===== src/rtl/vad_frame_fsm.sv =====
// Frame-energy voice activity detector: saturating per-frame power accumulator
// feeding an attack/hangover FSM with ON/OFF hysteresis. Optional VAD_NOISE_ADAPT_EN
// adds a tracked noise floor that offsets both thresholds.
module vad_frame_fsm #(
    parameter int DATA_W        = 50,
    parameter int ACC_W         = 59,
    parameter int SHIFT         = 16,
    parameter int THRESH_ON     = 12,
    parameter int THRESH_OFF    = 8,
    parameter int ATTACK_FRAMES = 2,
    parameter int HANG_FRAMES   = 3
) (
    input  logic                     clk,
    input  logic                     reset,
    input  logic                     dv,
    input  logic signed [DATA_W-1:0] data,
    input  logic                     ready,
    output logic [ACC_W-SHIFT-1:0]   frame_pwr,
    output logic                     result,
    output logic                     result_valid
`ifdef VAD_NOISE_ADAPT_EN
    ,
    output logic [ACC_W-SHIFT-1:0]   noise_floor
`endif
);

    localparam int PW     = ACC_W - SHIFT;
    localparam int MAXF   = (ATTACK_FRAMES > HANG_FRAMES) ? ATTACK_FRAMES : HANG_FRAMES;
    localparam int CNT_W  = $clog2(MAXF + 1);
    localparam int CW1    = CNT_W + 1;
    localparam logic [CNT_W:0] ATT_L  = CW1'(ATTACK_FRAMES);
    localparam logic [CNT_W:0] HANG_L = CW1'(HANG_FRAMES);
    localparam logic [PW-1:0]  ON_L   = PW'(THRESH_ON);
    localparam logic [PW-1:0]  OFF_L  = PW'(THRESH_OFF);

    typedef enum logic [1:0] {SILENCE, ATTACK, SPEECH, HANG} state_t;

    function automatic logic signed [ACC_W-1:0] sat_add(input logic signed [ACC_W-1:0] a,
                                                         input logic signed [DATA_W-1:0] d);
        logic signed [ACC_W:0] s;
        s = (ACC_W+1)'(a) + (ACC_W+1)'(d);
        if (s[ACC_W] != s[ACC_W-1])
            return s[ACC_W] ? {1'b1, {(ACC_W-1){1'b0}}} : {1'b0, {(ACC_W-1){1'b1}}};
        return s[ACC_W-1:0];
    endfunction

    // Negative frame sums clamp to zero power before scaling.
    function automatic logic [PW-1:0] scale_pwr(input logic signed [ACC_W-1:0] a);
        if (a[ACC_W-1])
            return '0;
        return PW'(a >>> SHIFT);
    endfunction

`ifdef VAD_NOISE_ADAPT_EN
    function automatic logic [PW-1:0] thr_add(input logic [PW-1:0] nf, input logic [PW-1:0] t);
        logic [PW:0] s;
        s = {1'b0, nf} + {1'b0, t};
        return s[PW] ? '1 : s[PW-1:0];
    endfunction

    function automatic logic [PW-1:0] nf_track(input logic [PW-1:0] nf, input logic [PW-1:0] p);
        logic signed [PW+1:0] diff;
        logic signed [PW+1:0] nxt;
        diff = $signed({2'b00, p}) - $signed({2'b00, nf});
        nxt  = $signed({2'b00, nf}) + (diff >>> 3);
        if (nxt[PW+1])
            return '0;
        if (nxt[PW])
            return '1;
        return nxt[PW-1:0];
    endfunction
`endif

    logic                    dv_q, ready_q;
    logic                    dv_edge, rdy_edge;
    logic signed [ACC_W-1:0] acc_p0;
    logic                    vld_p1;
    state_t                  state, state_nxt;
    logic [CNT_W-1:0]        cnt, cnt_nxt;
    logic [CNT_W:0]          cnt_inc;
    logic                    result_nxt;
    logic [PW-1:0]           on_thr, off_thr;
    logic                    is_on, is_off;

    assign dv_edge  = dv & ~dv_q;
    assign rdy_edge = ready & ~ready_q;

    always_ff @(posedge clk) begin
        if (reset) begin
            dv_q    <= 1'b0;
            ready_q <= 1'b0;
        end else begin
            dv_q    <= dv;
            ready_q <= ready;
        end
    end

    // Stage p0 -> p1: accumulate samples, close frame on ready edge
    always_ff @(posedge clk) begin
        if (reset) begin
            acc_p0    <= '0;
            frame_pwr <= '0;
            vld_p1    <= 1'b0;
        end else begin
            vld_p1 <= rdy_edge;
            if (rdy_edge) begin
                frame_pwr <= scale_pwr(acc_p0);
                acc_p0    <= dv_edge ? ACC_W'(data) : '0;
            end else if (dv_edge) begin
                acc_p0 <= sat_add(acc_p0, data);
            end
        end
    end

`ifdef VAD_NOISE_ADAPT_EN
    logic [PW-1:0] nf;
    assign noise_floor = nf;
    assign on_thr      = thr_add(nf, ON_L);
    assign off_thr     = thr_add(nf, OFF_L);

    always_ff @(posedge clk) begin
        if (reset)
            nf <= '0;
        else if (vld_p1 && state == SILENCE)
            nf <= nf_track(nf, frame_pwr);
    end
`else
    assign on_thr  = ON_L;
    assign off_thr = OFF_L;
`endif

    assign is_on   = frame_pwr > on_thr;
    assign is_off  = frame_pwr <= off_thr;
    assign cnt_inc = {1'b0, cnt} + CW1'(1);

    // Stage p1 -> p2: decision state and registered outputs
    always_ff @(posedge clk) begin
        if (reset) begin
            state        <= SILENCE;
            cnt          <= '0;
            result       <= 1'b0;
            result_valid <= 1'b0;
        end else begin
            state        <= state_nxt;
            cnt          <= cnt_nxt;
            result       <= result_nxt;
            result_valid <= vld_p1;
        end
    end

    always_comb begin
        state_nxt = state;
        cnt_nxt   = cnt;
        if (vld_p1) begin
            case (state)
                SILENCE: begin
                    if (is_on) begin
                        if (ATTACK_FRAMES == 1) begin
                            state_nxt = SPEECH;
                        end else begin
                            state_nxt = ATTACK;
                            cnt_nxt   = CNT_W'(1);
                        end
                    end
                end
                ATTACK: begin
                    if (is_on) begin
                        if (cnt_inc == ATT_L) begin
                            state_nxt = SPEECH;
                            cnt_nxt   = '0;
                        end else begin
                            cnt_nxt = cnt_inc[CNT_W-1:0];
                        end
                    end else begin
                        state_nxt = SILENCE;
                        cnt_nxt   = '0;
                    end
                end
                SPEECH: begin
                    if (is_off) begin
                        state_nxt = (HANG_FRAMES > 0) ? HANG : SILENCE;
                        cnt_nxt   = '0;
                    end
                end
                HANG: begin
                    if (is_on) begin
                        state_nxt = SPEECH;
                        cnt_nxt   = '0;
                    end else if (cnt_inc == HANG_L) begin
                        state_nxt = SILENCE;
                        cnt_nxt   = '0;
                    end else begin
                        cnt_nxt = cnt_inc[CNT_W-1:0];
                    end
                end
                default: begin
                    state_nxt = SILENCE;
                    cnt_nxt   = '0;
                end
            endcase
        end
    end

    always_comb begin
        result_nxt = (state_nxt == SPEECH) || (state_nxt == HANG);
    end

endmodule


===== config.mk =====
export PLATFORM = ihp-sg13g2
export DESIGN_NAME = vad_frame_fsm
export DESIGN_NICKNAME = d
export VERILOG_FILES = /design/src/rtl/vad_frame_fsm.sv
export SDC_FILE = /design/constraint.sdc
export NUM_CORES = 1
export LEC_CHECK = 0
export ABC_AREA = 1
export BUFFER_PORTS_ARGS = -buffer_cell sg13g2_buf_2
export CAP_MARGIN = 20
export CORE_ASPECT_RATIO = 1.25
export CORE_UTILIZATION = 45
export CTS_CLUSTER_DIAMETER = 200
export CTS_CLUSTER_SIZE = 7
export DETAILED_ROUTE_END_ITERATION = 10
export PLACE_DENSITY = 0.66
export SYNTH_ARGS = -nofsm -noshare
export SYNTH_HDL_FRONTEND = slang
export SYNTH_SLANG_ARGS = --single-unit
export TNS_END_PERCENT = 100

===== constraint.sdc =====
create_clock -name clk -period 2.7 [get_ports clk]
set_input_delay 0.135 -clock clk [delete_from_list [all_inputs] [get_ports clk]]
set_output_delay 0.135 -clock clk [all_outputs]
set_load 0.01 [all_outputs]

==> results.tsv, run 1 <==
metric	value	unit
Total Routed Length	33350	µm
final worst clock skew	0.04189	ns
Routed Antenna Nets	0	
Clock transition at path regs	0.03	ns
commonest non-fill, non-tap cell in the layout	nand2_1	
HP Start	data[6]	
Post-Syn Instances	1284	
ranking of synthesized cells by area	dfrbpq_1 34%, nand2_1 14%, a21oi_1 9.1%	
run status	complete, but fails checks	
die area	0.04925	mm²
Synth Flop Type	dfrbpq_1	
drt wl/cell	20.52	µm
critical path data arrival time	3.04	ns
final worst setup slack	-0.1447	ns
cell mode on critical path	nand2_2	
post-synthesis compound-gate area fraction	0.1945	
Setup Viol. Count Final	44	
Yosys Warn Count	1	
Metal3 wire length	13280	µm
failing checks	max-fanout violations, negative setup slack	
Hold EP	acc_p0[6]	
CTS Buf Count	17	
Max Slew Vio Count	0	
sequential element share of the synthesized area	0.3403	
RSZ-0062 raised after global routing	true	
CP Launch Type	register	
synthesized area per cell	12.22	µm²
largest net degree at the start of global routing	17	
Longest Clk Path Bufs	2	
starting density of the core	0.4616	
simple logic cell fraction of the synthesized area	0.3225	
port buffer count	97	
gr ovfl total	0	
measured slew at the worst slew-check pin	0.3487	ns
worst vdd ir	6.648	mV
# Taps	0	
Hold Fails Final Rpt	0	
RD Place Congestion	0.4924	
Metal2 Wirelength	18850	µm
Yosys reg bits	109	
DRT iter0 DRCs	471	
Yosys cell types	33	
Final min period	2.845	ns
Die X	202.0	µm
Max-Cap Viols	0	
commonest non-fill, non-tap cells in the layout	253 x nand2_1, 143 x buf_1, 142 x a21oi_1	
initial antenna violation count	0	
reg2reg setup slack	-0.14	ns
Hold Slack	0.1096	ns
Net count, final	1678	
drt drc	0	
Placement Cell Area	0.01771	mm²
Hold WC Path Type	input port to register	
first-pass iteration count of the detailed router	5	
leading area contributor after synthesis	dfrbpq_1	
Chip Height	243.8	µm
R2R depth	39	
max-fanout violation count	1	
Worst EP required	2.90	ns
Slowest-stage cell, CP	dfrbpq_1	
largest family of logic cells by synthesized area	simple AND/OR/NAND/NOR gates	
H-Tree Depth	4	
crit-path leading delay family	simple AND/OR/NAND/NOR gates	
Crit Reg-Reg Startpoint	acc_p0[0]	
Final Cycle Share	1.054	
Overall Global Routing Usage	0.09058	
DR WL Metal4	1223	µm
CP Capture Type	register	
DP Wirelength	26530	µm
number of global-route vias before repair	8592	
TritonCTS sink count	109	
dpl cells	1544	
mapped cell area	0.01569	mm²
via count	8841	
cell row count	54	
CTS tree	done	
share of the synthesized area in the top cell type	0.3403	
dpl ws	-0.03458	ns
mux contribution to synthesized area	0	
n_diodes	0	
hold path depth	5	
Reg-to-Reg End	acc_p0[2]	
Critical path buffers and inverters	3	
first-pass GRT wire length	52880	µm
# IOs	99	
crit-path max FO	6	
Slew headroom	0.8609	
static leakage	998.1	nW
CTS root buffer	buf_8	
Post-Route Setup TNS	-1.846	ns
synthesis-to-layout area growth	24.18	%
non-filler cells, final	1625	
Final Cell Area	0.01949	mm²
XOR/XNOR Fraction of Synth Area	0.05365	
area of the core	0.03400	mm²
Max stage delay on crit path	0.19	ns
clock latency on the worst-skew pair	0.32	ns
P per Cell Area	242.0	mW/mm²
vias per cell	5.441	
fmax	351.5	MHz
critical path class	register to register	
share of cells above drive strength 1	0.1668	
[worst reg2reg max path: cells and delay by family, from the launching register on]
family          cells  stage delay, ns
flops               1            0.19
buf+inv             3            0.30
compound gates      2            0.22
simple gates       34            2.02
[cell type report]
class | instances | area, µm²
fillers | 1994 | 14510
multi-input cells | 991 | 9206
flip-flops and latches | 109 | 5342
repair buffers | 275 | 2713
tie cells | 110 | 798.3
clock buffers | 17 | 749.3
inverters | 120 | 662.3
clock inverters | 3 | 16.33
[stage by stage]
stage / util / total power [mW]
floorplan: - / 3.007
detailed placement: 0.5209 / 3.260
CTS: 0.5516 / 4.653
global placement: 0.5209 / 3.253
finish: 0.5732 / 4.716
global route: 0.5732 / 4.949
[registers in the layout, indices dropped and copies added (netlist names)]
signal,flops
cnt,2
ready_q,1
acc_p0,59
result,1
dv_q,1
state,1
vld_p1,1
result_valid,1
frame_pwr,42
[what timing repair did]
action                                  4_1_cts  5_1_grt
endpoints found under the setup margin       30       59
cloned                                        0        0
gates resized for setup                       5       88
hold buffers                                  3        0
pin swaps                                     3       26
hold endpoints to repair                      6        0
setup buffers                                29       31
[power breakdown]
group          internal, mW  switching [mW]
Clock                 0.894           0.477
Combinational         0.419           0.558
Sequential             2.31          0.0580
Total                  3.62            1.09
[synth_stat cells, types with 2 or more instances]
| cell type | count |
|---|---|
| a21oi_2 | 22 |
| a21o_1 | 45 |
| nand3b_1 | 2 |
| o21ai_1 | 74 |
| nand2_1 | 300 |
| nor4_1 | 13 |
| a221oi_1 | 3 |
| a21oi_1 | 157 |
| a22oi_1 | 2 |
| xor2_1 | 14 |
| xnor2_1 | 44 |
| buf_2 | 3 |
| nor2_1 | 122 |
| nor3_1 | 11 |
| buf_1 | 40 |
| or2_1 | 8 |
| nand2b_1 | 20 |
| nand2_2 | 34 |
| inv_1 | 118 |
| nor2b_1 | 39 |
| nand3_1 | 73 |
| dfrbpq_1 | 109 |
| buf_4 | 6 |
| and2_1 | 4 |
| buf_8 | 11 |
| nand2b_2 | 3 |
[routing by layer]
layer,vias to the layer above,part of all wire,track usage
Metal5,-,0,0
Metal4,0,0.037,0.001104
Metal3,214,0.40,0.1316
Metal2,3808,0.57,0.2439
Metal1,4819,-,-
[worst max path at each step]
stage | start | to | slack, ns | cells past startpoint
2_1_floorplan | acc_p0[0] | acc_p0[48] | 0.16 | 38
5_1_grt | acc_p0[0] | acc_p0[9] | -0.41 | 38
3_5_place_dp | data[0] | acc_p0[58] | -0.03 | 41
3_3_place_gp | data[0] | acc_p0[26] | 0.01 | 38
4_1_cts | acc_p0[0] | acc_p0[26] | -0.004 | 37
6_report | acc_p0[0] | acc_p0[2] | -0.14 | 39
[logic make-up after synthesis]
family / after synthesis
other: 2
xor gates and xnor gates: 58
buffers and inverters: 182
DFF: 109
AOI/OAI and AO/OA: 303
and+or+nand+nor: 630
Note: power is estimated with default switching activity, not from simulation.
==> run 2: changes to the inputs <==
--- a/config.mk
+++ b/config.mk
@@ -13,7 +13,7 @@
 export CTS_CLUSTER_DIAMETER = 200
 export CTS_CLUSTER_SIZE = 7
 export DETAILED_ROUTE_END_ITERATION = 10
-export PLACE_DENSITY = 0.66
+export PLACE_DENSITY_LB_ADDON = 0.12
 export SYNTH_ARGS = -nofsm -noshare
 export SYNTH_HDL_FRONTEND = slang
 export SYNTH_SLANG_ARGS = --single-unit
==> run 2 against run 1 <==
- total power rose by 3.0%
- clock skew is 0.023 ns lower
- worst hold slack lost 0.074 ns
- non-clock buffer count rose by 138
- fmax down 8.8%
- the flow still finishes with violations (max-fanout violations, negative setup slack)
- global-route usage up 1.3 points
- clock-buffer cell count unchanged
- setup slack lost 0.28 ns
- register-to-register slack worse by 0.28 ns
- utilization increased by 3.8 points
- clock power hardly changed
- die area stayed put
==> results.tsv, run 2 (synthesized netlist as in run 1, its figures left out) <==
metric	value	unit
initial antenna violation count	0	
critical path class	register to register	
cell row count	54	
first-pass GRT wire length	60090	µm
measured slew at the worst slew-check pin	0.4533	ns
reg2reg setup slack	-0.42	ns
most flop-heavy register	acc_p0	
fmax	320.4	MHz
cell mode on critical path	buf_1	
# IOs	99	
share of cells above drive strength 1	0.1826	
dpl cells	1543	
P per Cell Area	233.9	mW/mm²
final worst clock skew	0.01848	ns
# Taps	0	
CTS root buffer	buf_8	
drt wl/cell	21.72	µm
Reg-to-Reg End	acc_p0[6]	
static leakage	933.8	nW
n_diodes	0	
gr ovfl total	0	
Layout Utilization	0.6108	
Overall Global Routing Usage	0.1036	
final worst setup slack	-0.4207	ns
CP Launch Type	register	
non-filler cells, final	1763	
Crit Reg-Reg Startpoint	acc_p0[1]	
H-Tree Depth	4	
DP Wirelength	27110	µm
commonest non-fill, non-tap cell in the layout	buf_1	
Worst EP required	2.87	ns
max-fanout violation count	1	
die area	0.04925	mm²
failing checks	max-fanout violations, negative setup slack	
drt drc	0	
Post-Route Setup TNS	-13.54	ns
commonest non-fill, non-tap cells in the layout	281 x buf_1, 216 x nand2_1, 132 x a21oi_1	
Total Routed Length	38290	µm
RSZ-0062 raised after global routing	true	
largest registers	acc_p0 (59), frame_pwr (42), cnt (2)	
Longest Clk Path Bufs	2	
Multi-input gate area	0.009406	mm²
Routed Antenna Nets	0	
CP endpoint	acc_p0[6]	
CTS Buf Count	17	
Final Cycle Share	1.156	
Die X	202.0	µm
max reg flops	59	
via count	9617	
Max-Cap Viols	0	
Max Slew Vio Count	0	
crit-path leading delay family	buffers and inverters	
port buffer count	97	
worst vdd ir	8.259	mV
critical path data arrival time	3.29	ns
WP depth	36	
Net count, final	1816	
storage element area	0.005343	mm²
Setup Viol. Count Final	59	
Max stage delay on crit path	0.22	ns
vias per cell	5.455	
starting density of the core	0.4616	
Critical path buffers and inverters	25	
R2R depth	36	
Clock transition at path regs	0.03	ns
synthesis-to-layout area growth	32.33	%
Chip Height	243.8	µm
TritonCTS sink count	109	
Hold WC Path Type	input port to register	
area of the core	0.03400	mm²
RD Place Congestion	0.5034	
clock latency on the worst-skew pair	0.31	ns
number of global-route vias before repair	9651	
Hold Fails Final Rpt	0	
crit-path max FO	4	
largest net degree at the start of global routing	17	
Slowest-stage cell, CP	dfrbpq_2	
DRT iter0 DRCs	619	
Slew headroom	0.8192	
CP Capture Type	register	
fillers	1927	
CP startpoint	acc_p0[1]	
run status	complete, but fails checks	
first-pass iteration count of the detailed router	4	
CTS tree	done	
Final min period	3.121	ns
[run 2: how the worst min path moves through the flow]
stage                from       to  slack (ns)  depth (start not counted)
global route        ready  ready_q        0.02                          3
floorplan              dv     dv_q        0.23                          2
global placement       dv     dv_q        0.30                          3
detailed placement     dv     dv_q        0.30                          3
finish              ready  ready_q        0.04                          3
CTS                 ready  ready_q        0.01                          3
[run 2: final cells by class]
| type | count | area share |
|---|---|---|
| Tie cell | 110 | 0.03844 |
| Clock inverter | 3 | 0.0007864 |
| Timing Repair Buffer | 413 | 0.1825 |
| Multi-Input combinational cell | 991 | 0.4529 |
| Clock buffer | 17 | 0.03609 |
| Sequential cell | 109 | 0.2573 |
| Inverter | 120 | 0.03189 |
[run 2: metal layers]
metal / track usage / routed length, µm
Metal2: 0.2772 / 20880
Metal3: 0.1415 / 14530
Metal4: 0.01509 / 2862
Metal5: 0 / 14
[run 2: report_power, final]
| group | switching [mW] | internal [mW] |
|---|---|---|
| sequential | 0.0612 | 2.31 |
| clock | 0.468 | 0.891 |
| combinational | 0.633 | 0.493 |
[run 2: tightest hold or removal path, stage by stage]
cell,delay [ns]
buf_2,0.06
inv_1,0.06
nor2_1,0.04
[run 2: timing repair]
| item | CTS | global route |
|---|---|---|
| cloned | 0 | 0 |
| hold buffers | 2 | 0 |
| hold endpoints to repair | 4 | 0 |
| pin swaps | 28 | 45 |
| gates resized for setup | 41 | 111 |
| setup buffers | 185 | 53 |
| setup endpoints to repair | 48 | 59 |
[run 2: metrics by stage]
stage	total power [mW]	area [µm²]	setup slack [ns]	hold WS [ns]
3_5_place_dp	3.252	17650	-0.1038	0.3012
3_3_place_gp	3.249	17650	-0.08031	0.2991
6_report	4.858	20770	-0.4207	0.03517
4_1_cts	4.747	20050	-0.01896	0.01074
2_1_floorplan	3.007	16480	0.1575	0.2266
5_1_grt	5.086	20770	-0.6759	0.02461
==> run 3: changes to the inputs <==
--- a/config.mk
+++ b/config.mk
@@ -8,7 +8,7 @@
 export ABC_AREA = 1
 export BUFFER_PORTS_ARGS = -buffer_cell sg13g2_buf_2
 export CAP_MARGIN = 20
-export CORE_ASPECT_RATIO = 1.25
+export CORE_ASPECT_RATIO = 1.4
 export CORE_UTILIZATION = 45
 export CTS_CLUSTER_DIAMETER = 200
 export CTS_CLUSTER_SIZE = 7
==> constraint.sdc (replaced) <==
create_clock -name clk -period 2.7 [get_ports clk]
set_input_delay 0.405 -clock clk [delete_from_list [all_inputs] [get_ports clk]]
set_output_delay 0.405 -clock clk [all_outputs]
set_load 0.01 [all_outputs]
==> run 3 against run 2 <==
- the flow still finishes with violations (max-fanout violations, negative setup slack)
- flip-flop and latch count unchanged
- clock-buffer cell count unchanged
- fmax up 7.2%
- largest power group unchanged
==> results.tsv, run 3 (synthesized netlist as in run 1, its figures left out) <==
metric	value	unit
drt drc	0	
number of global-route vias before repair	8853	
CP Capture Type	register	
Die X	192.8	µm
share of cells above drive strength 1	0.1772	
cell row count	58	
Max-Cap Viols	0	
drt wl/cell	21.08	µm
Final Cell Area	0.01997	mm²
CTS root buffer	buf_8	
commonest non-fill, non-tap cell in the layout	nand2_1	
Longest Clk Path Bufs	2	
Post-Route Setup TNS	-8.182	ns
failing checks	max-fanout violations, negative setup slack	
Flop pwr share	0.498	
Power Internal	3.634	mW
synthesis-to-layout area growth	27.24	%
commonest non-fill, non-tap cells in the layout	227 x nand2_1, 206 x buf_1, 138 x a21oi_1	
Routed Antenna Nets	0	
initial antenna violation count	0	
Net count, final	1735	
Max Slew Vio Count	0	
vias per cell	5.426	
Crit Reg-Reg Startpoint	acc_p0[0]	
clock latency on the worst-skew pair	0.32	ns
Comb pwr share	0.213	
Final Power	4.758	mW
Hold WC Path Type	input port to register	
Slowest-stage cell, CP	dfrbpq_2	
DP Wirelength	27570	µm
P per Cell Area	238.3	mW/mm²
Final min period	2.912	ns
port buffer count	97	
largest registers	acc_p0 (59), frame_pwr (42), cnt (2)	
critical path class	register to register	
run status	complete, but fails checks	
Placement Cell Area	0.01803	mm²
Hold Slack	0.2652	ns
TritonCTS sink count	109	
final worst setup slack	-0.2119	ns
R2R depth	39	
max-fanout violation count	1	
DRT iter0 DRCs	534	
static leakage	995.5	nW
first-pass GRT wire length	55560	µm
n_diodes	0	
H-Tree Depth	4	
Max stage delay on crit path	0.19	ns
measured slew at the worst slew-check pin	0.4716	ns
HP Start	dv	
Overall Global Routing Usage	0.09558	
via count	9126	
fmax	343.4	MHz
CTS tree	done	
CP Launch Type	register	
gr ovfl total	0	
CTS Hold Bufs	0	
CTS Buf Count	17	
most flop-heavy register	acc_p0	
Total Routed Length	35460	µm
first-pass iteration count of the detailed router	8	
Hold Fails Final Rpt	0	
sw frac	0.2360	
Reg-to-Reg End	acc_p0[5]	
cell mode on critical path	buf_1	
die area	0.04935	mm²
crit-path max FO	3	
hold path depth	3	
reg2reg setup slack	-0.21	ns
Worst EP required	2.89	ns
# IOs	99	
Slew headroom	0.8119	
final worst clock skew	0.02701	ns
Clock transition at path regs	0.03	ns
starting density of the core	0.4546	
Layout Utilization	0.5785	
max reg flops	59	
area of the core	0.03452	mm²
RSZ-0062 raised after global routing	true	
largest net degree at the start of global routing	17	
# Taps	0	
RD Place Congestion	0.4893	
critical path data arrival time	3.10	ns
worst vdd ir	5.512	mV
switching power	1.123	mW
Hold EP	dv_q	
Final Cycle Share	1.078	
Setup Viol. Count Final	59	
Clock power frac	0.289	
Chip Height	256.0	µm
==> run 3: cell types whose count changed in the layout (fill, tap and decap cells not counted), sizes merged <==
cell	before	now
buf	428	349
dlygate4sd3	2	0
==> run 3: final cells by class <==
cell class / instances / area (µm²)
Tie cell: 110 / 798.3
Timing Repair Buffer: 332 / 3077
Multi-Input combinational cell: 991 / 9322
Inverter: 120 / 662.3
Sequential cell: 109 / 5342
Fill cell: 2068 / 14550
Clock inverter: 3 / 16.33
Clock buffer: 17 / 749.3
==> run 3: repair_timing <==
item / in CTS / in global routing
endpoints found under the hold margin: 0 / 0
pin swaps: 7 / 20
resized for setup: 16 / 87
setup endpoints to repair: 48 / 59
setup buffers: 63 / 25
==> run 3: worst max-delay path by stage <==
stage | from | endpoint | cells past startpoint
final | acc_p0[0] | acc_p0[5] | 39
after global routing | acc_p0[0] | acc_p0[19] | 38
after CTS | acc_p0[0] | acc_p0[32] | 37
after detailed placement | data[0] | acc_p0[11] | 38
after global placement | data[0] | acc_p0[53] | 39
after floorplan | data[0] | acc_p0[48] | 38
==> run 3: per-stage QoR <==
step	setup WS (ns)	cells
floorplan	-0.03884	1392
global placement	-0.3000	1584
detailed placement	-0.3345	1584
CTS	-0.04939	1667
global route	-0.5038	1682
finish	-0.2119	1682
==> run 3: routing by layer <==
| metal | track usage | share of wire | wire [µm] |
|---|---|---|---|
| Metal2 | 0.2570 | 0.57 | 20270 |
| Metal3 | 0.1327 | 0.38 | 13570 |
| Metal4 | 0.004958 | 0.046 | 1626 |
| Metal5 | 0 | 0 | 0 |
==> run 3: worst max-delay path: cells and delay by family (launching register included) <==
family	cells	cell delay, ns
buffers and inverters	29	1.99
AOI/OAI and AO/OA	1	0.05
DFF	1	0.19
and+or+nand+nor	9	0.58
==> run 3: power by group through the flow <==
stage / clock network [mW] / registers [mW] / logic, mW
floorplan: 0 / 2.37 / 0.652
global placement: 0 / 2.39 / 0.900
detailed placement: 0 / 2.39 / 0.900
CTS: 1.41 / 2.37 / 0.936
global route: 1.47 / 2.38 / 1.13
finish: 1.37 / 2.37 / 1.01
